The PDK used here is ASAP7 with modified .lib files: the timing, capacitance and power values were changed, while the .lef, .gds and wire RC files are unchanged. All results below are for the modified .lib, and differ from what the original PDK gives.

--- src/rtl/alu_pkg.sv ---
// Shared definitions for the sequential ALU: unit-select encodings and the
// multiply sequencer state type.
package alu_pkg;

  localparam logic [2:0] UNIT_ADD      = 3'b000;
  localparam logic [2:0] UNIT_PASS_SRC = 3'b001;
  localparam logic [2:0] UNIT_SHIFT    = 3'b010;
  localparam logic [2:0] UNIT_MUL      = 3'b011;
  localparam logic [2:0] UNIT_OR       = 3'b100;
  localparam logic [2:0] UNIT_XOR      = 3'b101;
  localparam logic [2:0] UNIT_AND      = 3'b110;
  localparam logic [2:0] UNIT_PASS_ACC = 3'b111;

  typedef enum logic {
    IDLE = 1'b0,
    MUL  = 1'b1
  } state_t;

endpackage

--- src/rtl/barrel_shift_p.sv ---
// Combinational logical shifter. It returns the shifted word and the last bit
// shifted out, which is 0 for a zero shift amount.
module barrel_shift_p #(
  parameter int  WIDTH = 8,
  localparam int SHW   = $clog2(WIDTH)
) (
  input  logic [WIDTH-1:0] data,
  input  logic [SHW-1:0]   amt,
  input  logic             right,
  output logic [WIDTH-1:0] res,
  output logic             out_bit
);

  // One guard bit sits beside the word on the side the bits leave from.
  // After the shift, that guard position holds the last bit pushed out.
  logic [WIDTH:0] ext_l;
  logic [WIDTH:0] ext_r;

  assign ext_l = {1'b0, data} << amt;
  assign ext_r = {data, 1'b0} >> amt;

  always_comb begin
    if (right) begin
      res     = ext_r[WIDTH:1];
      out_bit = ext_r[0];
    end else begin
      res     = ext_l[WIDTH-1:0];
      out_bit = ext_l[WIDTH];
    end
  end

endmodule

--- src/rtl/seq_alu.sv ---
// Sequential ALU. Single-cycle operations finish at the edge that accepts
// them. An unsigned multiply runs WIDTH shift-add iterations.
module seq_alu
  import alu_pkg::*;
#(
  parameter int WIDTH = 8
) (
  input  logic             clk_in,
  input  logic             rst_in,
  input  logic             start_in,
  input  logic [2:0]       unit_sel_in,
  input  logic             op_sel_in,
  input  logic             mul_seg_sel_in,
  input  logic [WIDTH-1:0] acc_in,
  input  logic [WIDTH-1:0] src_in,
  output logic             busy_out,
  output logic             done_out,
  output logic [WIDTH-1:0] alu_res_out,
  output logic             carry_out,
  output logic             zero_out
);

  localparam int SHW = $clog2(WIDTH);

  state_t             state_q, state_d;
  logic               accept;
  logic               mul_start;
  logic               mul_last;

  logic [WIDTH-1:0]   mcand_q;
  logic [WIDTH-1:0]   mplier_q;
  logic [2*WIDTH-1:0] prod_q;
  logic [2*WIDTH-1:0] prod_next;
  logic [SHW-1:0]     cnt_q;
  logic               seg_q;
  logic [WIDTH-1:0]   addend;
  logic [WIDTH:0]     mul_sum;
  logic [WIDTH-1:0]   mul_res;

  logic [WIDTH:0]     add_sum;
  logic [WIDTH-1:0]   shift_res;
  logic               shift_bit;
  logic [WIDTH-1:0]   op_res;
  logic               op_carry;

  assign busy_out = (state_q == MUL);

  // Subtraction is done as acc + ~src + 1, so the carry out means "no borrow".
  assign add_sum = {1'b0, acc_in}
                 + {1'b0, (op_sel_in ? ~src_in : src_in)}
                 + {{WIDTH{1'b0}}, op_sel_in};

  barrel_shift_p #(.WIDTH(WIDTH)) u_shift (
    .data    (acc_in),
    .amt     (src_in[SHW-1:0]),
    .right   (op_sel_in),
    .res     (shift_res),
    .out_bit (shift_bit)
  );

  // NOTE: every signal written in always_comb is given a default first.
  // Without that, a path that skips an assignment infers a latch.
  always_comb begin
    op_res   = '0;
    op_carry = 1'b0;
    case (unit_sel_in)
      UNIT_ADD:      begin op_res = add_sum[WIDTH-1:0]; op_carry = add_sum[WIDTH]; end
      UNIT_PASS_SRC: op_res = src_in;
      UNIT_SHIFT:    begin op_res = shift_res; op_carry = shift_bit; end
      UNIT_OR:       op_res = acc_in | src_in;
      UNIT_XOR:      op_res = acc_in ^ src_in;
      UNIT_AND:      op_res = acc_in & src_in;
      UNIT_PASS_ACC: op_res = acc_in;
      default:       op_res = '0;
    endcase
  end

  // Each iteration adds the multiplicand into the high half, then shifts the
  // product right by one. The adder carry becomes the new top bit.
  assign addend    = mplier_q[0] ? mcand_q : '0;
  assign mul_sum   = {1'b0, prod_q[2*WIDTH-1:WIDTH]} + {1'b0, addend};
  assign prod_next = {mul_sum, prod_q[WIDTH-1:1]};
  assign mul_res   = seg_q ? prod_next[2*WIDTH-1:WIDTH] : prod_next[WIDTH-1:0];
  assign mul_last  = (cnt_q == SHW'(WIDTH - 1));

  always_comb begin
    state_d   = state_q;
    accept    = 1'b0;
    mul_start = 1'b0;
    case (state_q)
      IDLE: begin
        if (start_in) begin
          accept = 1'b1;
          if (unit_sel_in == UNIT_MUL) begin
            mul_start = 1'b1;
            state_d   = MUL;
          end
        end
      end
      MUL: begin
        if (mul_last) state_d = IDLE;
      end
      default: state_d = IDLE;
    endcase
  end

  // NOTE: sequential state is updated with non-blocking assignments, so every
  // flop samples values from before the edge no matter how the blocks are ordered.
  always_ff @(posedge clk_in or posedge rst_in) begin
    if (rst_in) state_q <= IDLE;
    else        state_q <= state_d;
  end

  // NOTE: the multiply working registers are few and are reset along with the
  // outputs. An aborted multiply therefore leaves no stale operands behind.
  always_ff @(posedge clk_in or posedge rst_in) begin
    if (rst_in) begin
      alu_res_out <= '0;
      carry_out   <= 1'b0;
      zero_out    <= 1'b0;
      done_out    <= 1'b0;
      mcand_q     <= '0;
      mplier_q    <= '0;
      prod_q      <= '0;
      cnt_q       <= '0;
      seg_q       <= 1'b0;
    end else begin
      done_out <= 1'b0;

      if (accept && !mul_start) begin
        alu_res_out <= op_res;
        carry_out   <= op_carry;
        zero_out    <= (op_res == '0);
        done_out    <= 1'b1;
      end

      if (mul_start) begin
        mcand_q  <= acc_in;
        mplier_q <= src_in;
        prod_q   <= '0;
        cnt_q    <= '0;
        seg_q    <= mul_seg_sel_in;
      end

      if (state_q == MUL) begin
        prod_q   <= prod_next;
        mplier_q <= mplier_q >> 1;
        cnt_q    <= cnt_q + SHW'(1);
        if (mul_last) begin
          alu_res_out <= mul_res;
          carry_out   <= |prod_next[2*WIDTH-1:WIDTH];
          zero_out    <= (mul_res == '0);
          done_out    <= 1'b1;
        end
      end
    end
  end

endmodule

--- config.mk ---
export PLATFORM = asap7
export DESIGN_NAME = seq_alu
export DESIGN_NICKNAME = d
export VERILOG_FILES = /design/src/rtl/alu_pkg.sv /design/src/rtl/barrel_shift_p.sv /design/src/rtl/seq_alu.sv
export SDC_FILE = /design/constraint.sdc
export NUM_CORES = 1
export LEC_CHECK = 0
export BUFFER_PORTS_ARGS = -buffer_cell BUFx2_ASAP7_75t_R
export CORE_UTILIZATION = 45
export CORNER = TC
export DETAILED_ROUTE_END_ITERATION = 8
export GPL_TIMING_DRIVEN = 0
export PLACE_DENSITY_LB_ADDON = 0.25
export SETUP_SLACK_MARGIN = 40.0
export SLEW_MARGIN = 10
export SYNTH_ARGS = -nofsm -noshare
export SYNTH_HDL_FRONTEND = slang
export SYNTH_SLANG_ARGS = --single-unit
export TC_NLDM_LIB_FILES = /design/modified/asap7sc7p5t_AO_RVT_TT_nldm_211120.lib /design/modified/asap7sc7p5t_INVBUF_RVT_TT_nldm_220122.lib /design/modified/asap7sc7p5t_OA_RVT_TT_nldm_211120.lib /design/modified/asap7sc7p5t_SIMPLE_RVT_TT_nldm_211120.lib /design/modified/asap7sc7p5t_SEQ_RVT_TT_nldm_220123.lib
export TNS_END_PERCENT = 10
--- constraint.sdc ---
# times in ps, capacitances in fF
create_clock -name clk_in -period 1950 [get_ports clk_in]
set_clock_uncertainty 20 [all_clocks]
set_input_delay 97.5 -clock clk_in [delete_from_list [all_inputs] [get_ports clk_in]]
set_output_delay 97.5 -clock clk_in [all_outputs]
set_load 5 [all_outputs]
--- asap7_excerpts/config.mk ---
# Some lines of asap7/config.mk
# A value set with ?= is a default, which the design's own settings replace.
export DONT_USE_CELLS          = *x1p*_ASAP7* *xp*_ASAP7*
export DONT_USE_CELLS          += SDF* ICG*
export IO_PLACER_H             ?= M4
export IO_PLACER_V             ?= M5
export MIN_ROUTING_LAYER       ?= M2
export MIN_CLK_ROUTING_LAYER   ?= M4
export MAX_ROUTING_LAYER       ?= M7
--- asap7_excerpts/tech.lef ---
# Some lines of asap7/lef/asap7_tech_1x_201209.lef
LAYER M1
  TYPE ROUTING ;
  DIRECTION VERTICAL ;
  PITCH 0.036 ;
  WIDTH 0.018 ;
END M1
LAYER M2
  TYPE ROUTING ;
  DIRECTION HORIZONTAL ;
  WIDTH 0.018 ;
  PITCH 0.045 0.036 ;
END M2
LAYER M3
  TYPE ROUTING ;
  DIRECTION VERTICAL ;
  PITCH 0.036 ;
  WIDTH 0.018 ;
END M3
LAYER M4
  TYPE ROUTING ;
  DIRECTION HORIZONTAL ;
  PITCH 0.048 ;
  WIDTH 0.024 ;
END M4
LAYER M5
  TYPE ROUTING ;
  DIRECTION VERTICAL ;
  PITCH 0.048 ;
  WIDTH 0.024 ;
END M5
LAYER M6
  TYPE ROUTING ;
  DIRECTION HORIZONTAL ;
  PITCH 0.064 ;
  WIDTH 0.032 ;
END M6
LAYER M7
  TYPE ROUTING ;
  DIRECTION VERTICAL ;
  PITCH 0.064 ;
  WIDTH 0.032 ;
  TYPE ROUTING ;
  DIRECTION VERTICAL ;
END M7
# Some lines of asap7/lef/asap7sc7p5t_28_R_1x_220121a.lef
SITE asap7sc7p5t
  CLASS CORE ;
  SIZE 0.054 BY 0.270 ;
END asap7sc7p5t
--- asap7_excerpts/setRC.tcl ---
# Some lines of asap7/setRC.tcl
# Resistance in kohm and capacitance in fF, per um of wire. Final timing uses extracted values instead.
set_layer_rc -layer M2 -resistance 4.62311E-02 -capacitance 1.84542E-01
set_layer_rc -layer M3 -resistance 3.63251E-02 -capacitance 1.53955E-01
set_layer_rc -layer M4 -resistance 2.03083E-02 -capacitance 1.89434E-01
set_layer_rc -layer M5 -resistance 1.93005E-02 -capacitance 1.71593E-01
set_layer_rc -layer M6 -resistance 1.18619E-02 -capacitance 1.76146E-01
set_layer_rc -layer M7 -resistance 1.25311E-02 -capacitance 1.47030E-01
set_wire_rc -signal -resistance 3.23151E-02 -capacitance 1.73323E-01
set_wire_rc -clock -resistance 5.13971E-02 -capacitance 1.44549E-01
--- asap7_excerpts/modified/cells.lib ---
/* Modified .lib (not the original ASAP7 values) */
/* Excerpt of the modified library that the flow read. It holds, for a selection of cell families,
   the type with the most instances after synthesis of run 1. Some cells of the worst setup path
   after layout of run 1 are included. Delay tables are given for some arcs of that path, cut to the
   rows and columns near its slews and loads. Where several tables fit an arc's edges, the slowest
   sets its delay; tables that set no delay on this path are left out. The other tables are samples,
   cut to their first index points. All files have the units and conditions of the first. Other
   cells, attributes and tables are omitted. */
/* /design/modified/asap7sc7p5t_AO_RVT_TT_nldm_211120.lib (modified) */
library (asap7sc7p5t_AO_RVT_TT_nldm_211120) {
  delay_model : table_lookup;
  capacitive_load_unit (1,ff);
  leakage_power_unit : "1pW";
  time_unit : "1ps";
  voltage_unit : "1V";
  nom_voltage : 0.7;
  lu_table_template (delay_template_7x7_x1) {
    variable_1 : input_net_transition;
    variable_2 : total_output_net_capacitance;
  }
  power_lut_template (power_template_7x7_x1) {
    variable_1 : input_transition_time;
    variable_2 : total_output_net_capacitance;
  }
  cell (AO21x1_ASAP7_75t_R) {
    area : 0.08748;
    leakage_power () {
      value : 325.172;
    }
    pin (Y) {
      direction : output;
      function : "(A1 * A2) + (B)";
      max_capacitance : 46.08;
      internal_power () {
        related_pin : "B";
        when : "(!A1 * !A2)";
        rise_power (power_template_7x7_x1) {
          index_1 ("5, 10");
          index_2 ("0.72, 1.44, 2.88");
          values ( \
            "0.0879326, 0.0914596, 0.0943472", \
            "0.0843134, 0.0876412, 0.0906349" \
          );
        }
      }
    }
    pin (A1) {
      direction : input;
      capacitance : 0.405898;
    }
    pin (A2) {
      direction : input;
      capacitance : 0.416115;
    }
    pin (B) {
      direction : input;
      capacitance : 0.416638;
    }
  }
  cell (AO221x1_ASAP7_75t_R) {
    area : 0.1458;
    pin (Y) {
      direction : output;
      function : "(A1 * A2) + (B1 * B2) + (C)";
      max_capacitance : 46.08;
      timing () {
        related_pin : "A1";
        timing_sense : positive_unate;
        timing_type : combinational;
        when : "(A2 * B1 * !B2 * !C)";
        cell_fall (delay_template_7x7_x1) {
          index_1 ("20, 40, 80");
          index_2 ("0.72, 1.44");
          values ( \
            "41.3666, 45.9931", \
            "46.123, 50.7892", \
            "53.0395, 57.8757" \
          );
        }
      }
    }
    pin (A1) {
      direction : input;
      capacitance : 0.344494;
    }
    pin (A2) {
      direction : input;
      capacitance : 0.319452;
    }
    pin (B1) {
      direction : input;
      capacitance : 0.37802;
    }
    pin (B2) {
      direction : input;
      capacitance : 0.354016;
    }
    pin (C) {
      direction : input;
      capacitance : 0.35161;
    }
  }
}
/* /design/modified/asap7sc7p5t_INVBUF_RVT_TT_nldm_220122.lib (modified) */
library (asap7sc7p5t_INVBUF_RVT_TT_nldm_211120) {
  lu_table_template (delay_template_7x7_x1) {
    variable_1 : input_net_transition;
    variable_2 : total_output_net_capacitance;
  }
  power_lut_template (power_template_7x7_x1) {
    variable_1 : input_transition_time;
    variable_2 : total_output_net_capacitance;
  }
  cell (BUFx2_ASAP7_75t_R) {
    area : 0.0729;
    leakage_power () {
      value : 294.68;
    }
    pin (Y) {
      direction : output;
      function : "A";
      max_capacitance : 92.16;
      timing () {
        related_pin : "A";
        timing_sense : positive_unate;
        timing_type : combinational;
        cell_fall (delay_template_7x7_x1) {
          index_1 ("5, 10, 20, 40");
          index_2 ("1.44, 2.88, 5.76");
          values ( \
            "22.9016, 26.6819, 33.2078", \
            "24.9913, 28.7986, 35.3252", \
            "29.5545, 33.2557, 39.6992", \
            "37.5364, 41.4428, 47.9951" \
          );
        }
      }
      internal_power () {
        related_pin : "A";
        rise_power (power_template_7x7_x1) {
          index_1 ("5, 10");
          index_2 ("1.44, 2.88, 5.76");
          values ( \
            "0.232883, 0.244019, 0.254076", \
            "0.227998, 0.23821, 0.249599" \
          );
        }
      }
    }
    pin (A) {
      direction : input;
      capacitance : 0.384681;
    }
  }
  cell (INVx1_ASAP7_75t_R) {
    area : 0.04374;
    leakage_power () {
      value : 69.576;
    }
    pin (Y) {
      direction : output;
      function : "!A";
      max_capacitance : 46.08;
      timing () {
        related_pin : "A";
        timing_sense : negative_unate;
        timing_type : combinational;
        cell_fall (delay_template_7x7_x1) {
          index_1 ("20, 40, 80");
          index_2 ("2.88, 5.76");
          values ( \
            "20.2419, 30.4667", \
            "27.0415, 38.5539", \
            "36.5163, 51.8568" \
          );
        }
      }
    }
    pin (A) {
      direction : input;
      capacitance : 0.483544;
    }
  }
}
/* /design/modified/asap7sc7p5t_OA_RVT_TT_nldm_211120.lib (modified) */
library (asap7sc7p5t_OA_RVT_TT_nldm_211120) {
  lu_table_template (delay_template_7x7_x1) {
    variable_1 : input_net_transition;
    variable_2 : total_output_net_capacitance;
  }
  cell (OA211x2_ASAP7_75t_R) {
    area : 0.11664;
    pin (Y) {
      direction : output;
      function : "(A1 * B * C) + (A2 * B * C)";
      max_capacitance : 92.16;
      timing () {
        related_pin : "C";
        timing_sense : positive_unate;
        timing_type : combinational;
        when : "(A1 * A2 * B)";
        cell_fall (delay_template_7x7_x1) {
          index_1 ("10, 20, 40");
          index_2 ("1.44, 2.88");
          values ( \
            "62.9961, 69.644", \
            "68.6295, 75.2703", \
            "81.1316, 87.7626" \
          );
        }
      }
    }
    pin (A1) {
      direction : input;
      capacitance : 0.409997;
    }
    pin (A2) {
      direction : input;
      capacitance : 0.434203;
    }
    pin (B) {
      direction : input;
      capacitance : 0.330802;
    }
    pin (C) {
      direction : input;
      capacitance : 0.339741;
    }
  }
  cell (OA21x2_ASAP7_75t_R) {
    area : 0.10206;
    leakage_power () {
      value : 216.943;
    }
    pin (Y) {
      direction : output;
      function : "(A1 * B) + (A2 * B)";
      max_capacitance : 92.16;
    }
    pin (A1) {
      direction : input;
      capacitance : 0.465935;
    }
    pin (A2) {
      direction : input;
      capacitance : 0.491308;
    }
    pin (B) {
      direction : input;
      capacitance : 0.481029;
    }
  }
}
/* /design/modified/asap7sc7p5t_SIMPLE_RVT_TT_nldm_211120.lib (modified) */
library (asap7sc7p5t_SIMPLE_RVT_TT_nldm_211120) {
  lu_table_template (delay_template_7x7_x1) {
    variable_1 : input_net_transition;
    variable_2 : total_output_net_capacitance;
  }
  cell (AND2x2_ASAP7_75t_R) {
    area : 0.08748;
    leakage_power () {
      value : 286.091;
    }
    pin (Y) {
      direction : output;
      function : "(A * B)";
      max_capacitance : 92.16;
    }
    pin (A) {
      direction : input;
      capacitance : 0.454326;
    }
    pin (B) {
      direction : input;
      capacitance : 0.494743;
    }
  }
  cell (AND4x1_ASAP7_75t_R) {
    area : 0.10206;
    pin (Y) {
      direction : output;
      function : "(A * B * C * D)";
      max_capacitance : 46.08;
      timing () {
        related_pin : "C";
        timing_sense : positive_unate;
        timing_type : combinational;
        cell_rise (delay_template_7x7_x1) {
          index_1 ("10, 20, 40, 80");
          index_2 ("0.72, 1.44, 2.88");
          values ( \
            "44.6205, 50.7612, 61.0935", \
            "47.3199, 53.4569, 63.779", \
            "52.2662, 58.4607, 68.8357", \
            "59.8178, 66.1812, 76.8265" \
          );
        }
      }
    }
    pin (A) {
      direction : input;
      capacitance : 0.558943;
    }
    pin (B) {
      direction : input;
      capacitance : 0.51937;
    }
    pin (C) {
      direction : input;
      capacitance : 0.516346;
    }
    pin (D) {
      direction : input;
      capacitance : 0.533712;
    }
  }
  cell (FAx1_ASAP7_75t_R) {
    area : 0.20412;
    pin (CON) {
      direction : output;
      function : "(!A * !B) + (!A * !CI) + (!B * !CI)";
      max_capacitance : 46.08;
      timing () {
        related_pin : "CI";
        timing_sense : negative_unate;
        timing_type : combinational;
        when : "(!A * B)";
        cell_rise (delay_template_7x7_x1) {
          index_1 ("5, 10, 20, 40, 80");
          index_2 ("0.72, 1.44");
          values ( \
            "33.9084, 44.5766", \
            "36.7323, 47.356", \
            "42.2552, 53.0385", \
            "53.9533, 65.1185", \
            "70.3468, 85.388" \
          );
        }
      }
    }
    pin (SN) {
      direction : output;
      function : "(A * B * !CI) + (A * !B * CI) + (!A * B * CI) + (!A * !B * !CI)";
      max_capacitance : 46.08;
    }
    pin (A) {
      direction : input;
      capacitance : 1.88177;
    }
    pin (B) {
      direction : input;
      capacitance : 2.05661;
    }
    pin (CI) {
      direction : input;
      capacitance : 1.53929;
    }
  }
  cell (MAJx2_ASAP7_75t_R) {
    area : 0.13122;
    leakage_power () {
      value : 336.256;
    }
    pin (Y) {
      direction : output;
      function : "(A * B) + (A * C) + (B * C)";
      max_capacitance : 92.16;
    }
    pin (A) {
      direction : input;
      capacitance : 0.615547;
    }
    pin (B) {
      direction : input;
      capacitance : 1.16154;
    }
    pin (C) {
      direction : input;
      capacitance : 0.98778;
    }
  }
  cell (NAND2x1_ASAP7_75t_R) {
    area : 0.08748;
    leakage_power () {
      value : 140.503;
    }
    pin (Y) {
      direction : output;
      function : "(!A) + (!B)";
      max_capacitance : 46.08;
      timing () {
        related_pin : "B";
        timing_sense : negative_unate;
        timing_type : combinational;
        cell_fall (delay_template_7x7_x1) {
          index_1 ("20, 40, 80");
          index_2 ("0.72, 1.44");
          values ( \
            "15.2215, 19.5321", \
            "19.2265, 25.1798", \
            "23.8118, 31.868" \
          );
        }
      }
    }
    pin (A) {
      direction : input;
      capacitance : 0.990183;
    }
    pin (B) {
      direction : input;
      capacitance : 0.990331;
    }
  }
  cell (NOR2x1_ASAP7_75t_R) {
    area : 0.08748;
    leakage_power () {
      value : 175.614;
    }
    pin (Y) {
      direction : output;
      function : "(!A * !B)";
      max_capacitance : 46.08;
      timing () {
        related_pin : "A";
        timing_sense : negative_unate;
        timing_type : combinational;
        cell_rise (delay_template_7x7_x1) {
          index_1 ("5, 10, 20");
          index_2 ("0.72, 1.44, 2.88");
          values ( \
            "13.7693, 17.9317, 26.1318", \
            "16, 20.1953, 28.438", \
            "19.5418, 24.2101, 32.497" \
          );
        }
      }
    }
    pin (A) {
      direction : input;
      capacitance : 0.911238;
    }
    pin (B) {
      direction : input;
      capacitance : 0.925634;
    }
  }
  cell (OR3x1_ASAP7_75t_R) {
    area : 0.08748;
    leakage_power () {
      value : 194.609;
    }
    pin (Y) {
      direction : output;
      function : "(A) + (B) + (C)";
      max_capacitance : 46.08;
      timing () {
        related_pin : "C";
        timing_sense : positive_unate;
        timing_type : combinational;
        cell_rise (delay_template_7x7_x1) {
          index_1 ("10, 20, 40, 80");
          index_2 ("0.72, 1.44");
          values ( \
            "30.5865, 36.5937", \
            "36.5826, 42.5055", \
            "45.1619, 51.1632", \
            "56.6888, 62.7683" \
          );
        }
      }
    }
    pin (A) {
      direction : input;
      capacitance : 0.597424;
    }
    pin (B) {
      direction : input;
      capacitance : 0.558593;
    }
    pin (C) {
      direction : input;
      capacitance : 0.558881;
    }
  }
  cell (TIEHIx1_ASAP7_75t_R) {
    area : 0.04374;
    leakage_power () {
      value : 1.59584;
    }
    pin (H) {
      direction : output;
      function : "1";
    }
  }
  cell (XNOR2x2_ASAP7_75t_R) {
    area : 0.16038;
    leakage_power () {
      value : 352.44;
    }
    pin (Y) {
      direction : output;
      function : "(A * B) + (!A * !B)";
      max_capacitance : 92.16;
      timing () {
        related_pin : "A";
        timing_sense : positive_unate;
        timing_type : combinational;
        when : "B";
        cell_fall (delay_template_7x7_x1) {
          index_1 ("20, 40");
          index_2 ("1.44, 2.88");
          values ( \
            "31.9628, 35.7719", \
            "37.0021, 40.7559" \
          );
        }
      }
    }
    pin (A) {
      direction : input;
      capacitance : 0.962928;
    }
    pin (B) {
      direction : input;
      capacitance : 0.930945;
    }
  }
}
/* /design/modified/asap7sc7p5t_SEQ_RVT_TT_nldm_220123.lib (modified) */
library (asap7sc7p5t_SEQ_RVT_TT_nldm_220123) {
  lu_table_template (delay_template_7x7) {
    variable_1 : input_net_transition;
    variable_2 : total_output_net_capacitance;
  }
  power_lut_template (passive_power_template_7x1) {
    variable_1 : input_transition_time;
  }
  cell (DFFASRHQNx1_ASAP7_75t_R) {
    area : 0.37908;
    leakage_power () {
      value : 516.513;
    }
    pin (QN) {
      direction : output;
      function : "IQN";
      max_capacitance : 46.08;
      timing () {
        related_pin : "CLK";
        timing_sense : non_unate;
        timing_type : rising_edge;
        cell_rise (delay_template_7x7) {
          index_1 ("5, 10");
          index_2 ("0.72, 1.44, 2.88");
          values ( \
            "54.876, 60.4257, 69.5517", \
            "56.7214, 62.2693, 71.4015" \
          );
        }
      }
    }
    pin (CLK) {
      direction : input;
      capacitance : 0.347174;
      internal_power () {
        when : "(!D * !RESETN * !SETN * !QN)";
        rise_power (passive_power_template_7x1) {
          index_1 ("5, 10, 20");
          values ( \
            "0.218951, 0.216569, 0.212567" \
          );
        }
      }
    }
    pin (D) {
      direction : input;
      capacitance : 0.421259;
    }
    pin (RESETN) {
      direction : input;
      capacitance : 0.554842;
    }
    pin (SETN) {
      direction : input;
      capacitance : 0.809588;
    }
    ff (IQN,IQNN) {
      clear : "!SETN";
      clocked_on : "CLK";
      next_state : "!D";
      preset : "!RESETN";
    }
  }
}
# results with the modified .lib
Word-level counts from Yosys, hierarchy flattened
Cells that the tools add are included.

Register bits after elaboration: 48. Input port bits: 24. Output and inout bits: 12. Word-level logic and storage cells: 68.

Add/subtract/negate cells: 4. Equal/unequal tests: 8. Shift operators: 2. Multiplexer cells: 32. Bitwise logic cells: 5. Reduce and logical (&&, ||, !) cells: 7.

Operators by type and width (count): $mux W8 (9); $pmux W8 S7 (1); $mux W16 (2); $add A8 B8 Y9 (2); $logic_not A8 Y1 (2); $mux W1 (16); $eq A3 B3 Y1 const B (5); $add A9 B1 Y9 (1); $shl A8 B3 Y9 (1); $shr A9 B3 Y9 (1); $and A8 B8 Y8 (1); $not A8 Y8 (1); $or A8 B8 Y8 (1); $reduce_or A8 Y1 (1); $xor A8 B8 Y8 (1); $eq A3 B2 Y1 const B (2); $mux W3 (2); $pmux W1 S2 (2); $add A3 B1 Y3 const B (1); $eq A3 B1 Y1 const B (1); $logic_not A3 Y1 (1); $reduce_bool A2 Y1 (1); $logic_and A1 B1 Y1 (1); $logic_not A1 Y1 (1); $not A1 Y1 (1).

Logic depth before layout (Yosys ltp)
Gate-level depths: netlist of run 1.

Depth after elaboration: 9. Gate-level depth with buffers: 19. Gate-level depth less buffers: 14.

Cells and area by module
A second synthesis of run 1 with hierarchy kept.

Cell total of the unflattened synthesis: 586. Area, all modules: 71.209 sq um.

By module, submodules not included: seq_alu (times used 1, cells an instance 482, area an instance 60.551 sq um, sequential area each 17.817 sq um); barrel_shift_p (times used 1, cells an instance 104, area an instance 10.658 sq um, sequential area each 0.000 sq um).

Worst setup path before layout of run 1
No wires, ideal clock.

Kind: input-to-reg. Start: input op_sel_in. End: register zero_out. Setup time: 25.0 ps. Arrival time: 778.3 ps. Required time: 1905.0 ps. Slack: 1126.7 ps. Stages: 19. Buffers on the path: 6. Cells stage by stage: BUFx3 BUFx4f BUFx3 AO21x1 BUFx2 FAx1 BUFx2 INVx1 FAx1 BUFx2 OR3x1 NAND2x1 AO21x1 AO221x1 OA211x2 XNOR2x2 AOI221x1 AND4x1 OR3x1.

Word-level cells in the longest chain between the ends: 8. Elaborated cells between the ends (all ways): 9. Those cells by class: add/sub: 2; mux: 6; reduce/logical: 1.

Ends and longest elaborated chain: start, declared (RTL line seq_alu.sv:12) `input logic op_sel_in,`; $mux W8 (RTL line seq_alu.sv:50) `+ {1'b0, (op_sel_in ? ~src_in : src_in)}`; $add A8 B8 Y9 (RTL line seq_alu.sv:50); $add A9 B1 Y9 (RTL line seq_alu.sv:51) `+ {{WIDTH{1'b0}}, op_sel_in};`; $pmux W8 S7 (*) (RTL line seq_alu.sv:66) `case (unit_sel_in)`; $logic_not A8 Y1 (*) (RTL line seq_alu.sv:133) `zero_out <= (op_res == '0);`; $mux W1 (*) (RTL line seq_alu.sv:130) `if (accept && !mul_start) begin`; $mux W1 (RTL line seq_alu.sv:149) `if (mul_last) begin`; $mux W1 (*) (RTL line seq_alu.sv:145) `if (state_q == MUL) begin`; end signal, assigned (RTL line seq_alu.sv:133); end signal, assigned (RTL line seq_alu.sv:152) `zero_out <= (mul_res == '0);`; end, declared (RTL line seq_alu.sv:20) `output logic zero_out`.

Mark *: on every way between the ends. The rest lies on a longest branch, timed or not. A chain may end at the register's enable or synchronous reset.

Worst setup path in the final report of run 1
Same ends and word-level chain as after synthesis.

Cells and area after synthesis of run 1, for the excerpt's cell types
Cells by type: BUFx2 (count 54, area of all instances 3.937 sq um); INVx1 (count 49, area of all instances 2.143 sq um); DFFASRHQNx1 (count 47, area of all instances 17.817 sq um); AO21x1 (count 45, area of all instances 3.937 sq um); OR3x1 (count 45, area of all instances 3.937 sq um); OA21x2 (count 34, area of all instances 3.470 sq um); NAND2x1 (count 32, area of all instances 2.799 sq um); OA211x2 (count 27, area of all instances 3.149 sq um); AND2x2 (count 20, area of all instances 1.750 sq um); XNOR2x2 (count 19, area of all instances 3.047 sq um); NOR2x1 (count 18, area of all instances 1.575 sq um); AO221x1 (count 8, area of all instances 1.166 sq um); AND4x1 (count 7, area of all instances 0.714 sq um); MAJx2 (count 6, area of all instances 0.787 sq um); FAx1 (count 2, area of all instances 0.408 sq um); TIEHIx1 (count 1, area of all instances 0.044 sq um); types not in the excerpt (23) (count 160, area of all instances 19.931 sq um); total (count 574, area of all instances 70.611 sq um).

Worst setup path after layout of run 1, arc by arc
Extracted parasitics: loads include the wires, and delays are computed at the effective capacitance, not at the whole load.

Kind: input-to-reg. Input arrival: 97.5 ps.

Arc by arc: BUFx2 (arc A to Y, transitions fall to fall, input wire delay 0.0 ps, slew at the input 0.1 ps, fanout 3, load capacitance 1.60 fF, arc delay 21.2 ps); BUFx3 (arc A to Y, transitions fall to fall, input wire delay 0.2 ps, slew at the input 12.6 ps, fanout 10, load capacitance 8.10 fF, arc delay 34.1 ps); BUFx4f (arc A to Y, transitions fall to fall, input wire delay 1.5 ps, slew at the input 30.1 ps, fanout 10, load capacitance 8.80 fF, arc delay 39.2 ps); BUFx3 (arc A to Y, transitions fall to fall, input wire delay 0.8 ps, slew at the input 25.8 ps, fanout 10, load capacitance 10.11 fF, arc delay 42.0 ps); AO21x1 (arc A1 to Y, transitions fall to fall, input wire delay 2.5 ps, slew at the input 37.1 ps, fanout 1, load capacitance 0.43 fF, arc delay 36.0 ps); BUFx2 (arc A to Y, transitions fall to fall, input wire delay 0.0 ps, slew at the input 11.1 ps, fanout 1, load capacitance 1.70 fF, arc delay 26.1 ps); FAx1 (arc CI to CON, transitions fall to rise, input wire delay 0.1 ps, slew at the input 13.2 ps, fanout 1, load capacitance 1.40 fF, arc delay 48.6 ps); BUFx2 (arc A to Y, transitions rise to rise, input wire delay 0.2 ps, slew at the input 80.5 ps, fanout 8, load capacitance 6.42 fF, arc delay 56.5 ps); INVx1 (arc A to Y, transitions rise to fall, input wire delay 1.4 ps, slew at the input 43.0 ps, fanout 4, load capacitance 3.78 fF, arc delay 31.2 ps); FAx1 (arc CI to CON, transitions fall to rise, input wire delay 0.5 ps, slew at the input 38.8 ps, fanout 1, load capacitance 0.45 fF, arc delay 49.1 ps); BUFx2 (arc A to Y, transitions rise to rise, input wire delay 0.0 ps, slew at the input 67.1 ps, fanout 6, load capacitance 5.52 fF, arc delay 51.3 ps); OR3x1 (arc C to Y, transitions rise to rise, input wire delay 1.0 ps, slew at the input 37.3 ps, fanout 1, load capacitance 1.20 fF, arc delay 48.0 ps); NAND2x1 (arc B to Y, transitions rise to fall, input wire delay 0.1 ps, slew at the input 28.0 ps, fanout 1, load capacitance 0.48 fF, arc delay 15.2 ps); AO21x1 (arc B to Y, transitions fall to fall, input wire delay 0.0 ps, slew at the input 16.7 ps, fanout 3, load capacitance 1.95 fF, arc delay 36.9 ps); AO221x1 (arc A1 to Y, transitions fall to fall, input wire delay 0.2 ps, slew at the input 24.5 ps, fanout 1, load capacitance 0.43 fF, arc delay 40.6 ps); OA211x2 (arc C to Y, transitions fall to fall, input wire delay 0.0 ps, slew at the input 13.2 ps, fanout 1, load capacitance 1.62 fF, arc delay 65.6 ps); XNOR2x2 (arc A to Y, transitions fall to fall, input wire delay 0.3 ps, slew at the input 26.1 ps, fanout 2, load capacitance 1.31 fF, arc delay 33.1 ps); AOI221x1 (arc A2 to Y, transitions fall to rise, input wire delay 0.1 ps, slew at the input 12.0 ps, fanout 1, load capacitance 0.68 fF, arc delay 20.7 ps); AND4x1 (arc C to Y, transitions rise to rise, input wire delay 0.1 ps, slew at the input 35.3 ps, fanout 1, load capacitance 1.07 fF, arc delay 54.0 ps); OR3x1 (arc A to Y, transitions rise to rise, input wire delay 0.2 ps, slew at the input 26.9 ps, fanout 1, load capacitance 0.57 fF, arc delay 35.3 ps).

Arrival time: 891.5 ps. Required time: 1982.0 ps. Slack: 1090.5 ps.

# results with the modified .lib
==> results of run 1 <==
[critical path, cell delays in order]
cell,delay (ps)
BUFx2,21
BUFx3,34
BUFx4f,39
BUFx3,42
AO21x1,36
BUFx2,26
FAx1,49
BUFx2,57
INVx1,31
FAx1,49
BUFx2,51
OR3x1,48
NAND2x1,15
AO21x1,37
AO221x1,41
OA211x2,66
XNOR2x2,33
AOI221x1,21
AND4x1,54
OR3x1,35
[through the flow]
step | power, mW | cell area, um2 | setup slack, ps
final | 0.219 | 78.5 | 1090
after global routing | 0.227 | 78.5 | 1072
after CTS | 0.219 | 78.5 | 1099
after detailed placement | 0.197 | 77.4 | 1025
after global placement | 0.195 | 77.1 | 1026
after floorplan | 0.176 | 72.6 | 1127
[metal layers]
layer / global-route usage (%) / share of wire [%] / wire (um)
M5: 1.72 / 2.0 / 32
M2: 23.1 / 38 / 622
M3: 19.0 / 50 / 809
M4: 1.71 / 10 / 168
M6: 0 / 0 / 0
M7: 0 / 0 / 0
[registers in the layout (all words and copies together), names as in the netlist]
register / count
prod_q: 15
done_out: 1
cnt_q: 3
busy_out: 1
zero_out: 1
mplier_q: 8
mcand_q: 8
alu_res_out: 8
carry_out: 1
seg_q: 1
[worst paths after layout]
kind	startpoint	end	slack, ps	depth (start not counted)
max in group asynchronous	rst_in	alu_res_out[7]$_DFF_PP0_	1802	3
min	rst_in	mplier_q[7]$_DFFE_PP0P_	21	2
min in group clk_in	mplier_q[6]$_DFFE_PP0P_	mplier_q[5]$_DFFE_PP0P_	40	1
min reg2reg	mplier_q[6]$_DFFE_PP0P_	mplier_q[5]$_DFFE_PP0P_	40	1
max reg2reg	mcand_q[1]$_DFFE_PP0P_	zero_out$_DFF_PP0_	1392	10
max	op_sel_in	zero_out$_DFF_PP0_	1090	20
[kinds of logic (layout without fill, tap and decap cells)]
kind of cell	after synthesis	after routing	synth area share, %
and+or+nand+nor	170	170	21.6
AOI/OAI and AO/OA	206	206	34.9
adders and majority gates	8	8	1.69
DFF	47	47	25.2
other	1	47	0.0619
xor gates and xnor gates	28	28	6.36
buffers and inverters	114	147	10.2
[report_power, final]
group | total (mW) | switching [mW] | internal, mW
clock network | 0.0221 | 0.00849 | 0.0136
logic | 0.150 | 0.0713 | 0.0782
registers | 0.0469 | 0.00852 | 0.0384
total | 0.219 | 0.0883 | 0.130
[layout by cell type, fill, tap and decap left out, types with 6 or more instances in the layout]
cell type	n
AND3x1	19
OA22x2	8
OR2x2	20
AOI21x1	21
NOR2x1	18
AO221x1	8
BUFx2	78
OA211x2	27
AOI211x1	6
AO22x1	8
XNOR2x2	19
MAJx2	6
DFFASRHQNx1	47
OA21x2	34
OR3x1	45
OAI21x1	27
TIEHIx1	47
AO21x1	45
AND2x2	20
INVx1	48
XOR2x2	9
BUFx3	8
AND4x1	7
NAND2x1	32
[layout make-up]
type                    instances  area [um2]
plain buffers                  65        5.04
clock buffers                   6       0.948
clock inverters                 2       0.190
multi-input cells             412        45.6
repair buffers                 25        2.07
fillers                       834        76.4
tie cells                      47        2.06
well taps                      92        2.68
flip-flops and latches         47        17.8
inverters                      49        2.16
==> impl_results.md, run 1 <==
- Yosys reg bits: 47
- Max Slew Vio Count: 0
- Dominant cell type by area after synthesis: DFFASRHQNx1
- Area delta synth->final: 11.2%
- DR iter-0 viols: 120
- Diodes inserted: 0
- Row cnt: 46
- Req. time, crit path: 1982 ps
- RSZ-0062 raised after global routing: false
- CTS H-tree depth: 2
- Hold buffer count at CTS: 0
- Crit share post-route: 44.1%
- Port Buffers: 24
- Hold Slack: 20.8 ps
- Final Setup Violations: 0
- Die Wd: 14.5 um
- Drt drc: 0
- Slew Limit Headroom: 68.9%
- Yosys warning total: 1
- DR vias: 5598
- Nets: 678
- Most common library cells after synthesis: 54 x BUFx2, 49 x INVx1, 47 x DFFASRHQNx1, 45 x AO21x1, 45 x OR3x1
- Placed Cells: 737
- Share of cells above drive strength 1: 38.4%
- Critical path data arrival time: 891 ps
- Post-layout util: 50.7%
- Worst Hold Class: input pin to async pin
- Top cell type's share of synthesized area: 25.2%
- Worst-margin pin slew: 99.5 ps
- CP Class: input pin to register
- Status: finished, final reports clean
- GR Overflow Total: 0
- Fmax: 1.16 GHz
- Number of gates resized after CTS: 0
- Post-CTS Setup Bufs: 0
- Sequential share of the synthesized area: 25.2%
- GRT Total Usage: 9.40%
- Drt first pass iters: 4
- Number of I/O pins: 36
- CTS root buffer: BUFx4
- Number of global-route vias before repair: 4962
- TritonCTS Buffers: 5
- Critical Path Sink Type: register
- Max-cap violations: 0
- Worst vdd ir: 0.000779 V
- DR vias/cell: 7.51
- Post-Layout Cell Count: 745
- Clock buffer depth: 2
- Minimum clock period: 860 ps
- Reg clk slew, reported paths: 33 ps
- Worst skew pair latency: 71 ps
- Synth Flop Type: DFFASRHQNx1
- Post-synth ARST share: 100%
- GPL Wtd Cong: 0.581
- Die Area: 211 um2
- Mapped Area: 70.6 um2
- DP Wirelength: 1290 um
- Final Hold Violating Endpoints: 0
- Post-Syn Instances: 574
- Ranking of synthesized cells by area: DFFASRHQNx1 25%, AO21x1 5.6%, BUFx2 5.6%
- Top-count cell post-synth: BUFx2
- First-pass GRT wire length: 2560 um
- Total Routed Length: 1630 um
- Worst-path fanout max: 10
- Setup TNS: 0 ps
- Startpoint types: input pin
- Core ar.: 155 um2
- Pwr/cell area: 2780 nW/um2
- TritonCTS clock tree: done
- Largest net degree at the start of global routing: 26
- Initial Utilization: 45.6%
- Routed WL per cell: 2.19 um
- Die Y: 14.5 um
- LEAKAGE: 99.9 nW
- Mean Syn Cell Area: 0.123 um2
- Clk sink count: 47
- Post-DRT Antenna Nets: 0
- Count of cell types in the netlist: 39
Power figures use the tool's default switching activity.
==> run 2: changes to the inputs <==
- clock period: 1950 -> 740 ps (I/O delays scaled with it)
# results with the modified .lib
==> run 2 against run 1 <==
  * The flow now finishes with violations (hold timing)
  * Die area did not move
  * Routed wire length rose by 3.4%
  * Sequential share of layout area fell by 0.71 points
  * First-iteration DRC count rose by 43%
  * Critical endpoint unchanged
  * Largest power group unchanged
  * Highest routed layer unchanged
==> impl_results.md, run 2 (synthesized netlist as in run 1, its figures left out) <==
- Die Y: 14.5 um (unchanged)
- Port Buffers: 24 (unchanged)
- Share of cells above drive strength 1: 40.1% (was 38.4%)
- Critical path data arrival time: 722 ps (was 891 ps)
- GR Overflow Total: 0 (unchanged)
- Final Hold Violating Endpoints: 5 (was 0)
- Pwr/cell area: 7030 nW/um2 (was 2780 nW/um2)
- Max Slew Vio Count: 0 (unchanged)
- Worst-case reg-to-reg path depth: 9 (was 10)
- Drt drc: 0 (unchanged)
- CTS H-tree depth: 2 (unchanged)
- Number of I/O pins: 36 (unchanged)
- Req. time, crit path: 782 ps (was 1982 ps)
- DRT M2 WL: 647 um (was 622 um)
- TritonCTS clock tree: done (unchanged)
- Multi-input logic area: 45.6 um2 (about the same)
- RSZ-0062 raised after global routing: false (unchanged)
- CP max stage delay: 66 ps (about the same)
- Max reg flops: 15 (unchanged)
- CTS root buffer: BUFx4 (unchanged)
- Status: complete, but fails checks (was finished, final reports clean)
- Initial Utilization: 45.6% (unchanged)
- Fillers: 834 (unchanged)
- Minimum clock period: 680 ps
- Total Routed Length: 1690 um (was 1630 um)
- Nets: 695 (was 678)
- Worst-margin pin slew: 89.2 ps (was 99.5 ps)
- Register area: 17.8 um2 (unchanged)
- Drt first pass iters: 3 (was 4)
- Setup TNS: 0 ps (unchanged)
- Diodes inserted: 0 (unchanged)
- Routed WL per cell: 2.22 um (was 2.19 um)
- M3 WL: 840 um (was 809 um)
- Busiest metal layer after global routing: M2 (unchanged)
- LEAKAGE: 107 nW (was 99.9 nW)
- Final Setup Violations: 0 (unchanged)
- Failing checks: hold timing
- Clock buffer depth: 2 (unchanged)
- DR vias: 5694 (was 5598)
- Area delta synth->final: 14.8% (was 11.2%)
- Fmax: 1.47 GHz
- GRT Total Usage: 9.61% (was 9.40%)
- CP Class: input pin to register (unchanged)
- Slew Limit Headroom: 72.1% (was 68.9%)
- WL M4: 170 um (was 168 um)
- Worst vdd ir: 0.00243 V (was 0.000779 V)
- GPL Wtd Cong: 0.586 (was 0.581)
- Number of global-route vias before repair: 4959 (was 4962)
- Worst-path fanout max: 7 (was 10)
- DR vias/cell: 7.47 (was 7.51)
- M2 GRT Util: 23.4% (was 23.1%)
- Max-cap violations: 0 (unchanged)
- Die Area: 211 um2 (unchanged)
- Crit share post-route: 92.0%
- M4 usage: 1.82% (was 1.71%)
- Largest net degree at the start of global routing: 31 (was 26)
- Placed Cells: 737 (unchanged)
- Hold Slack: -1.62 ps (was 20.8 ps)
- Worst skew pair latency: 73 ps (was 71 ps)
- Startpoint types: input pin (unchanged)
- Worst Hold Class: input pin to async pin (unchanged)
- First-pass GRT wire length: 2600 um (was 2560 um)
- Post-Layout Cell Count: 762 (was 745)
- Core ar.: 155 um2 (unchanged)
- Total power draw: 570 uW (was 219 uW)
- Most used cell, CP: BUFx3 (was BUFx2)
- Slowest-stage cell, CP: OA211x2 (unchanged)
- GR Util M3: 19.5% (was 19.0%)
- Most common cell after layout, fill and taps aside: BUFx2 (unchanged)
- TritonCTS Buffers: 5 (unchanged)
- Most frequent cells in the layout: 77 x BUFx2, 47 x INVx1, 47 x DFFASRHQNx1, 47 x TIEHIx1 (was 78 x BUFx2, 48 x INVx1, 47 x DFFASRHQNx1, 47 x TIEHIx1)
- Row cnt: 46 (unchanged)
- Clk sink count: 47 (unchanged)
- Critical Path Sink Type: register (unchanged)
- Flop2flop setup slack: 174 ps (was 1392 ps)
- DR iter-0 viols: 171 (was 120)
- Reg clk slew, reported paths: 34 ps (was 33 ps)
- Reg with most FFs: prod_q (unchanged)
- Post-DRT Antenna Nets: 0 (unchanged)
- DP Wirelength: 1310 um (was 1290 um)
- Crit-path cells: BUFx3 > BUFx6f > BUFx12f > BUFx12f > AO21x1 > BUFx3 > FAx1 > BUFx3 > INVx4 > FAx1 > BUFx3 > OR3x1 > NAND2x1 > AO21x1 > AO221x1 > OA211x2 > XNOR2x2 > AOI221x1 > AND4x1 > OR3x1 (was BUFx2 > BUFx3 > BUFx4f > BUFx3 > AO21x1 > BUFx2 > FAx1 > BUFx2 > INVx1 > FAx1 > BUFx2 > OR3x1 > NAND2x1 > AO21x1 > AO221x1 > OA211x2 > XNOR2x2 > AOI221x1 > AND4x1 > OR3x1)
- Die Wd: 14.5 um (unchanged)
==> run 2: critical path, delay by kind of cell <==
family	cells	cell delay (ps)
AO/OA/AOI/OAI	5	192
AND/OR/NAND/NOR	4	151
adder cells (fa/ha/maj)	2	85
XOR/XNOR	1	35
buffers and inverters	8	216
==> run 2: routing by layer <==
layer / vias to the layer above / part of all wire, %
M7: - / 0
M6: 0 / 0
M5: 0 / 1.8
M4: 23 / 10
M3: 372 / 50
M2: 3148 / 38
M1: 2151 / -
==> run 2: path summary, 6_finish.rpt <==
kind                                         startpoint                  endpoint
max in group asynchronous                        rst_in      cnt_q[2]$_DFFE_PP0P_
min in group clk_in                            start_in  alu_res_out[1]$_DFF_PP0_
worst min-delay path                             rst_in    prod_q[15]$_DFFE_PP0P_
worst max-delay path                          op_sel_in        zero_out$_DFF_PP0_
worst min register to register  mplier_q[1]$_DFFE_PP0P_   mplier_q[0]$_DFFE_PP0P_
worst max register to register  mplier_q[0]$_DFFE_PP0P_        zero_out$_DFF_PP0_
==> run 2: area by class of cell <==
type / instances / area share (%)
buffer: 65 / 7.07
tap: 92 / 3.31
timing repair buffer: 42 / 5.13
clock inverter: 3 / 0.342
multi-input combinational: 412 / 56.3
sequential: 47 / 22.0
inverter: 49 / 2.72
tie: 47 / 2.54
clock buffer: 5 / 0.630
==> run 2: stage by stage <==
step,util (%),area [um2],hold WS (ps),setup WS [ps]
floorplan,-,73.4,39.0,41.5
global placement,50.2,77.8,40.5,-52.3
detailed placement,50.5,78.2,38.9,-54.9
CTS,51.5,79.8,0.108,40.9
global route,52.3,81.1,0.326,39.6
finish,52.3,81.1,-1.62,59.6
==> run 2: report_power, final <==
group          internal, mW  switching (mW)  total (mW)
logic                 0.213           0.193       0.406
registers             0.101          0.0226       0.124
clock network        0.0187          0.0217      0.0403
==> run 2: timing repair <==
| item | in CTS | in global routing |
|---|---|---|
| endpoints found under the setup margin | 1 | 1 |
| endpoints found under the hold margin | 19 | 1 |
| resized for setup | 0 | 2 |
| cloned | 0 | 1 |
| hold buffers | 4 | 1 |
| setup buffers | 4 | 7 |
| pin swaps | 2 | 7 |
==> run 3: changes to the inputs <==
- CORE_MARGIN: unset -> 2.5
# results with the modified .lib
==> run 3 against run 2 <==
  * The run now ends clean
  * Clock power barely moved
  * Critical path depth did not move
  * Final area decreased by 0.47%
  * Total power decreased by 0.93%
  * Non-clock buffer count fell by 4
==> impl_results.md, run 3 (synthesized netlist as in run 1, its figures left out) <==
- Internal power: 331 uW (was 332 uW)
- CTS H-tree depth: 2 (unchanged)
- TritonCTS Buffers: 5 (unchanged)
- Flop2flop setup slack: 181 ps (was 174 ps)
- Nets: 691 (was 695)
- Setup WS post-layout: 58.8 ps (was 59.6 ps)
- Worst-margin pin slew: 93.1 ps (was 89.2 ps)
- R2R Path Start: mcand_q[1]$_DFFE_PP0P_ (was mplier_q[0]$_DFFE_PP0P_)
- Worst path bufs/invs: 8 (unchanged)
- Most common cell after layout, fill and taps aside: BUFx2 (unchanged)
- Core ar.: 152 um2 (was 155 um2)
- Startpoint types: input pin (unchanged)
- Routed WL per cell: 2.22 um (about the same)
- Worst-path fanout max: 8 (was 7)
- CP max stage delay: 65 ps (was 66 ps)
- Clk pwr share: 7.1% (about the same)
- Diodes inserted: 0 (unchanged)
- Worst skew pair latency: 70 ps (was 73 ps)
- Reg with most FFs: prod_q (unchanged)
- Die Wd: 17.5 um (was 14.5 um)
- Clk sink count: 47 (unchanged)
- Fmax: 1.47 GHz (about the same)
- DP Worst Slack: -50.9 ps (was -54.9 ps)
- CP Class: input pin to register (unchanged)
- GPL Wtd Cong: 0.584 (was 0.586)
- Crit path max-delay family: buffers and inverters (unchanged)
- Req. time, crit path: 783 ps (was 782 ps)
- TritonCTS clock tree: done (unchanged)
- Reg clk slew, reported paths: 31 ps (was 34 ps)
- Largest net degree at the start of global routing: 29 (was 31)
- Seq pwr share: 21.7% (about the same)
- CTS root buffer: BUFx4 (unchanged)
- Final Setup Violations: 0 (unchanged)
- WL M4: 194 um (was 170 um)
- Slowest-stage cell, CP: OA211x2 (unchanged)
- DR iter-0 viols: 133 (was 171)
- Share of cells above drive strength 1: 39.8% (was 40.1%)
- Most frequent cells in the layout: 76 x BUFx2, 47 x INVx1, 47 x DFFASRHQNx1, 47 x TIEHIx1 (was 77 x BUFx2, 47 x INVx1, 47 x DFFASRHQNx1, 47 x TIEHIx1)
- Crit-path cells: BUFx4f > BUFx12f > BUFx12f > BUFx12f > AO21x1 > BUFx3 > FAx1 > BUFx3 > INVx4 > FAx1 > BUFx3 > OR3x1 > NAND2x1 > AO21x1 > AO221x1 > OA211x2 > XNOR2x2 > AOI221x1 > AND4x1 > OR3x1 (was BUFx3 > BUFx6f > BUFx12f > BUFx12f > AO21x1 > BUFx3 > FAx1 > BUFx3 > INVx4 > FAx1 > BUFx3 > OR3x1 > NAND2x1 > AO21x1 > AO221x1 > OA211x2 > XNOR2x2 > AOI221x1 > AND4x1 > OR3x1)
- Critical Path Sink Type: register (unchanged)
- Post-DRT Antenna Nets: 0 (unchanged)
- DR vias/cell: 7.49 (was 7.47)
- Placed Cells: 735 (was 737)
- Drt drc: 0 (unchanged)
- DRT M2 WL: 633 um (was 647 um)
- Max reg flops: 15 (unchanged)
- Max Used Layer: M5 (unchanged)
- Worst-case reg-to-reg path depth: 10 (was 9)
- M3 WL: 811 um (was 840 um)
- Post-Layout Cell Count: 756 (was 762)
- Pwr/cell area: 7000 nW/um2 (was 7030 nW/um2)
- RSZ-0062 raised after global routing: false (unchanged)
- Crit share post-route: 92.1% (was 92.0%)
- Worst Hold Class: input pin to async pin (unchanged)
- Worst path depth: 20 (unchanged)
- Max-cap violations: 0 (unchanged)
- LEAKAGE: 107 nW (about the same)
- First-pass GRT wire length: 2630 um (was 2600 um)
- Status: finished, final reports clean (was complete, but fails checks)
- Critical path data arrival time: 724 ps (was 722 ps)
- CP startpoint: op_sel_in (unchanged)
- Drt first pass iters: 4 (was 3)
- Die Y: 17.5 um (was 14.5 um)
- DP Wirelength: 1330 um (was 1310 um)
- Comb power frac: 71.1% (was 71.2%)
- Number of I/O pins: 36 (unchanged)
- Port Buffers: 24 (unchanged)
- Slew Limit Headroom: 70.9% (was 72.1%)
- Max Slew Vio Count: 0 (unchanged)
- Minimum clock period: 681 ps (was 680 ps)
- Final Hold Violating Endpoints: 0 (was 5)
- Number of global-route vias before repair: 5147 (was 4959)
- Sw Ratio: 41.3% (was 41.7%)
- Row cnt: 45 (was 46)
- DR vias: 5663 (was 5694)
- Initial Utilization: 46.6% (was 45.6%)
- GR Overflow Total: 0 (unchanged)
- Die Area: 307 um2 (was 211 um2)
- Clock buffer depth: 2 (unchanged)
- Area delta synth->final: 14.2% (was 14.8%)
- Total Routed Length: 1680 um (was 1690 um)
- Worst vdd ir: 0.00220 V (was 0.00243 V)
- GRT Total Usage: 6.51% (was 9.61%)
- P_sw: 233 uW (was 238 uW)
- Setup TNS: 0 ps (unchanged)
- R2r endpoint: zero_out$_DFF_PP0_ (unchanged)
## run 3: cell types whose count changed in the layout (fill, tap and decap cells not counted)
cell     before  now
BUFx6f       14   11
BUFx3         9    8
BUFx2        77   76
BUFx12f       3    4
BUFx4f        2    3
BUFx4         6    5
## run 3: area by class of cell
class	count	area (um2)
timing repair buffer	38	3.72
tie	47	2.06
tap	90	2.62
inverter	49	2.20
sequential	47	17.8
buffer	65	5.85
clock inverter	3	0.277
fill	830	70.9
clock buffer	5	0.510
multi-input combinational	412	45.6
## run 3: repair_timing
action,CTS,global route
endpoints found under the setup margin,1,2
setup buffers,1,8
hold buffers,4,0
pin swaps,0,7
gates resized for setup,0,4
hold endpoints to repair,21,0
## run 3: how the worst max path moves through the flow
stage / end / slack [ps]
floorplan: zero_out$_DFF_PP0_ / 41
global placement: zero_out$_DFF_PP0_ / -50
detailed placement: zero_out$_DFF_PP0_ / -51
CTS: zero_out$_DFF_PP0_ / 41
global route: zero_out$_DFF_PP0_ / 39
finish: zero_out$_DFF_PP0_ / 59
## run 3: layer usage
layer,vias to the layer above,track usage [%]
M7,-,0
M2,3129,15.2
M1,2144,-
M5,0,1.34
M3,359,13.1
M4,31,1.88
M6,0,0
## run 3: worst reg2reg max path, stage delays in order, from the launching register on
cell and delay (ps):
DFFASRHQNx1 62, BUFx3 34, OA21x2 51, OAI21x1 37
NAND2x2 28, OR4x1 72, OA211x2 66, XOR2x2 43
OA21x2 44, AND4x1 49, OR3x1 36
## run 3: power by group through the flow
stage	Combinational [mW]	Sequential, mW	Clock [mW]
global route	0.418	0.125	0.0435
global placement	0.391	0.125	0
CTS	0.398	0.123	0.0412
detailed placement	0.395	0.125	0
floorplan	0.344	0.121	0
finish	0.402	0.123	0.0402
## run 3: per-stage QoR
stage	utilization [%]	hold WS (ps)	area (um2)	power, mW
6_report	53.2	1.61	80.7	0.565
5_1_grt	53.2	1.28	80.7	0.587
4_1_cts	52.3	0.811	79.3	0.562
3_5_place_dp	51.5	40.2	78.1	0.521
3_3_place_gp	51.3	40.9	77.8	0.516
2_1_floorplan	-	39.0	73.4	0.466
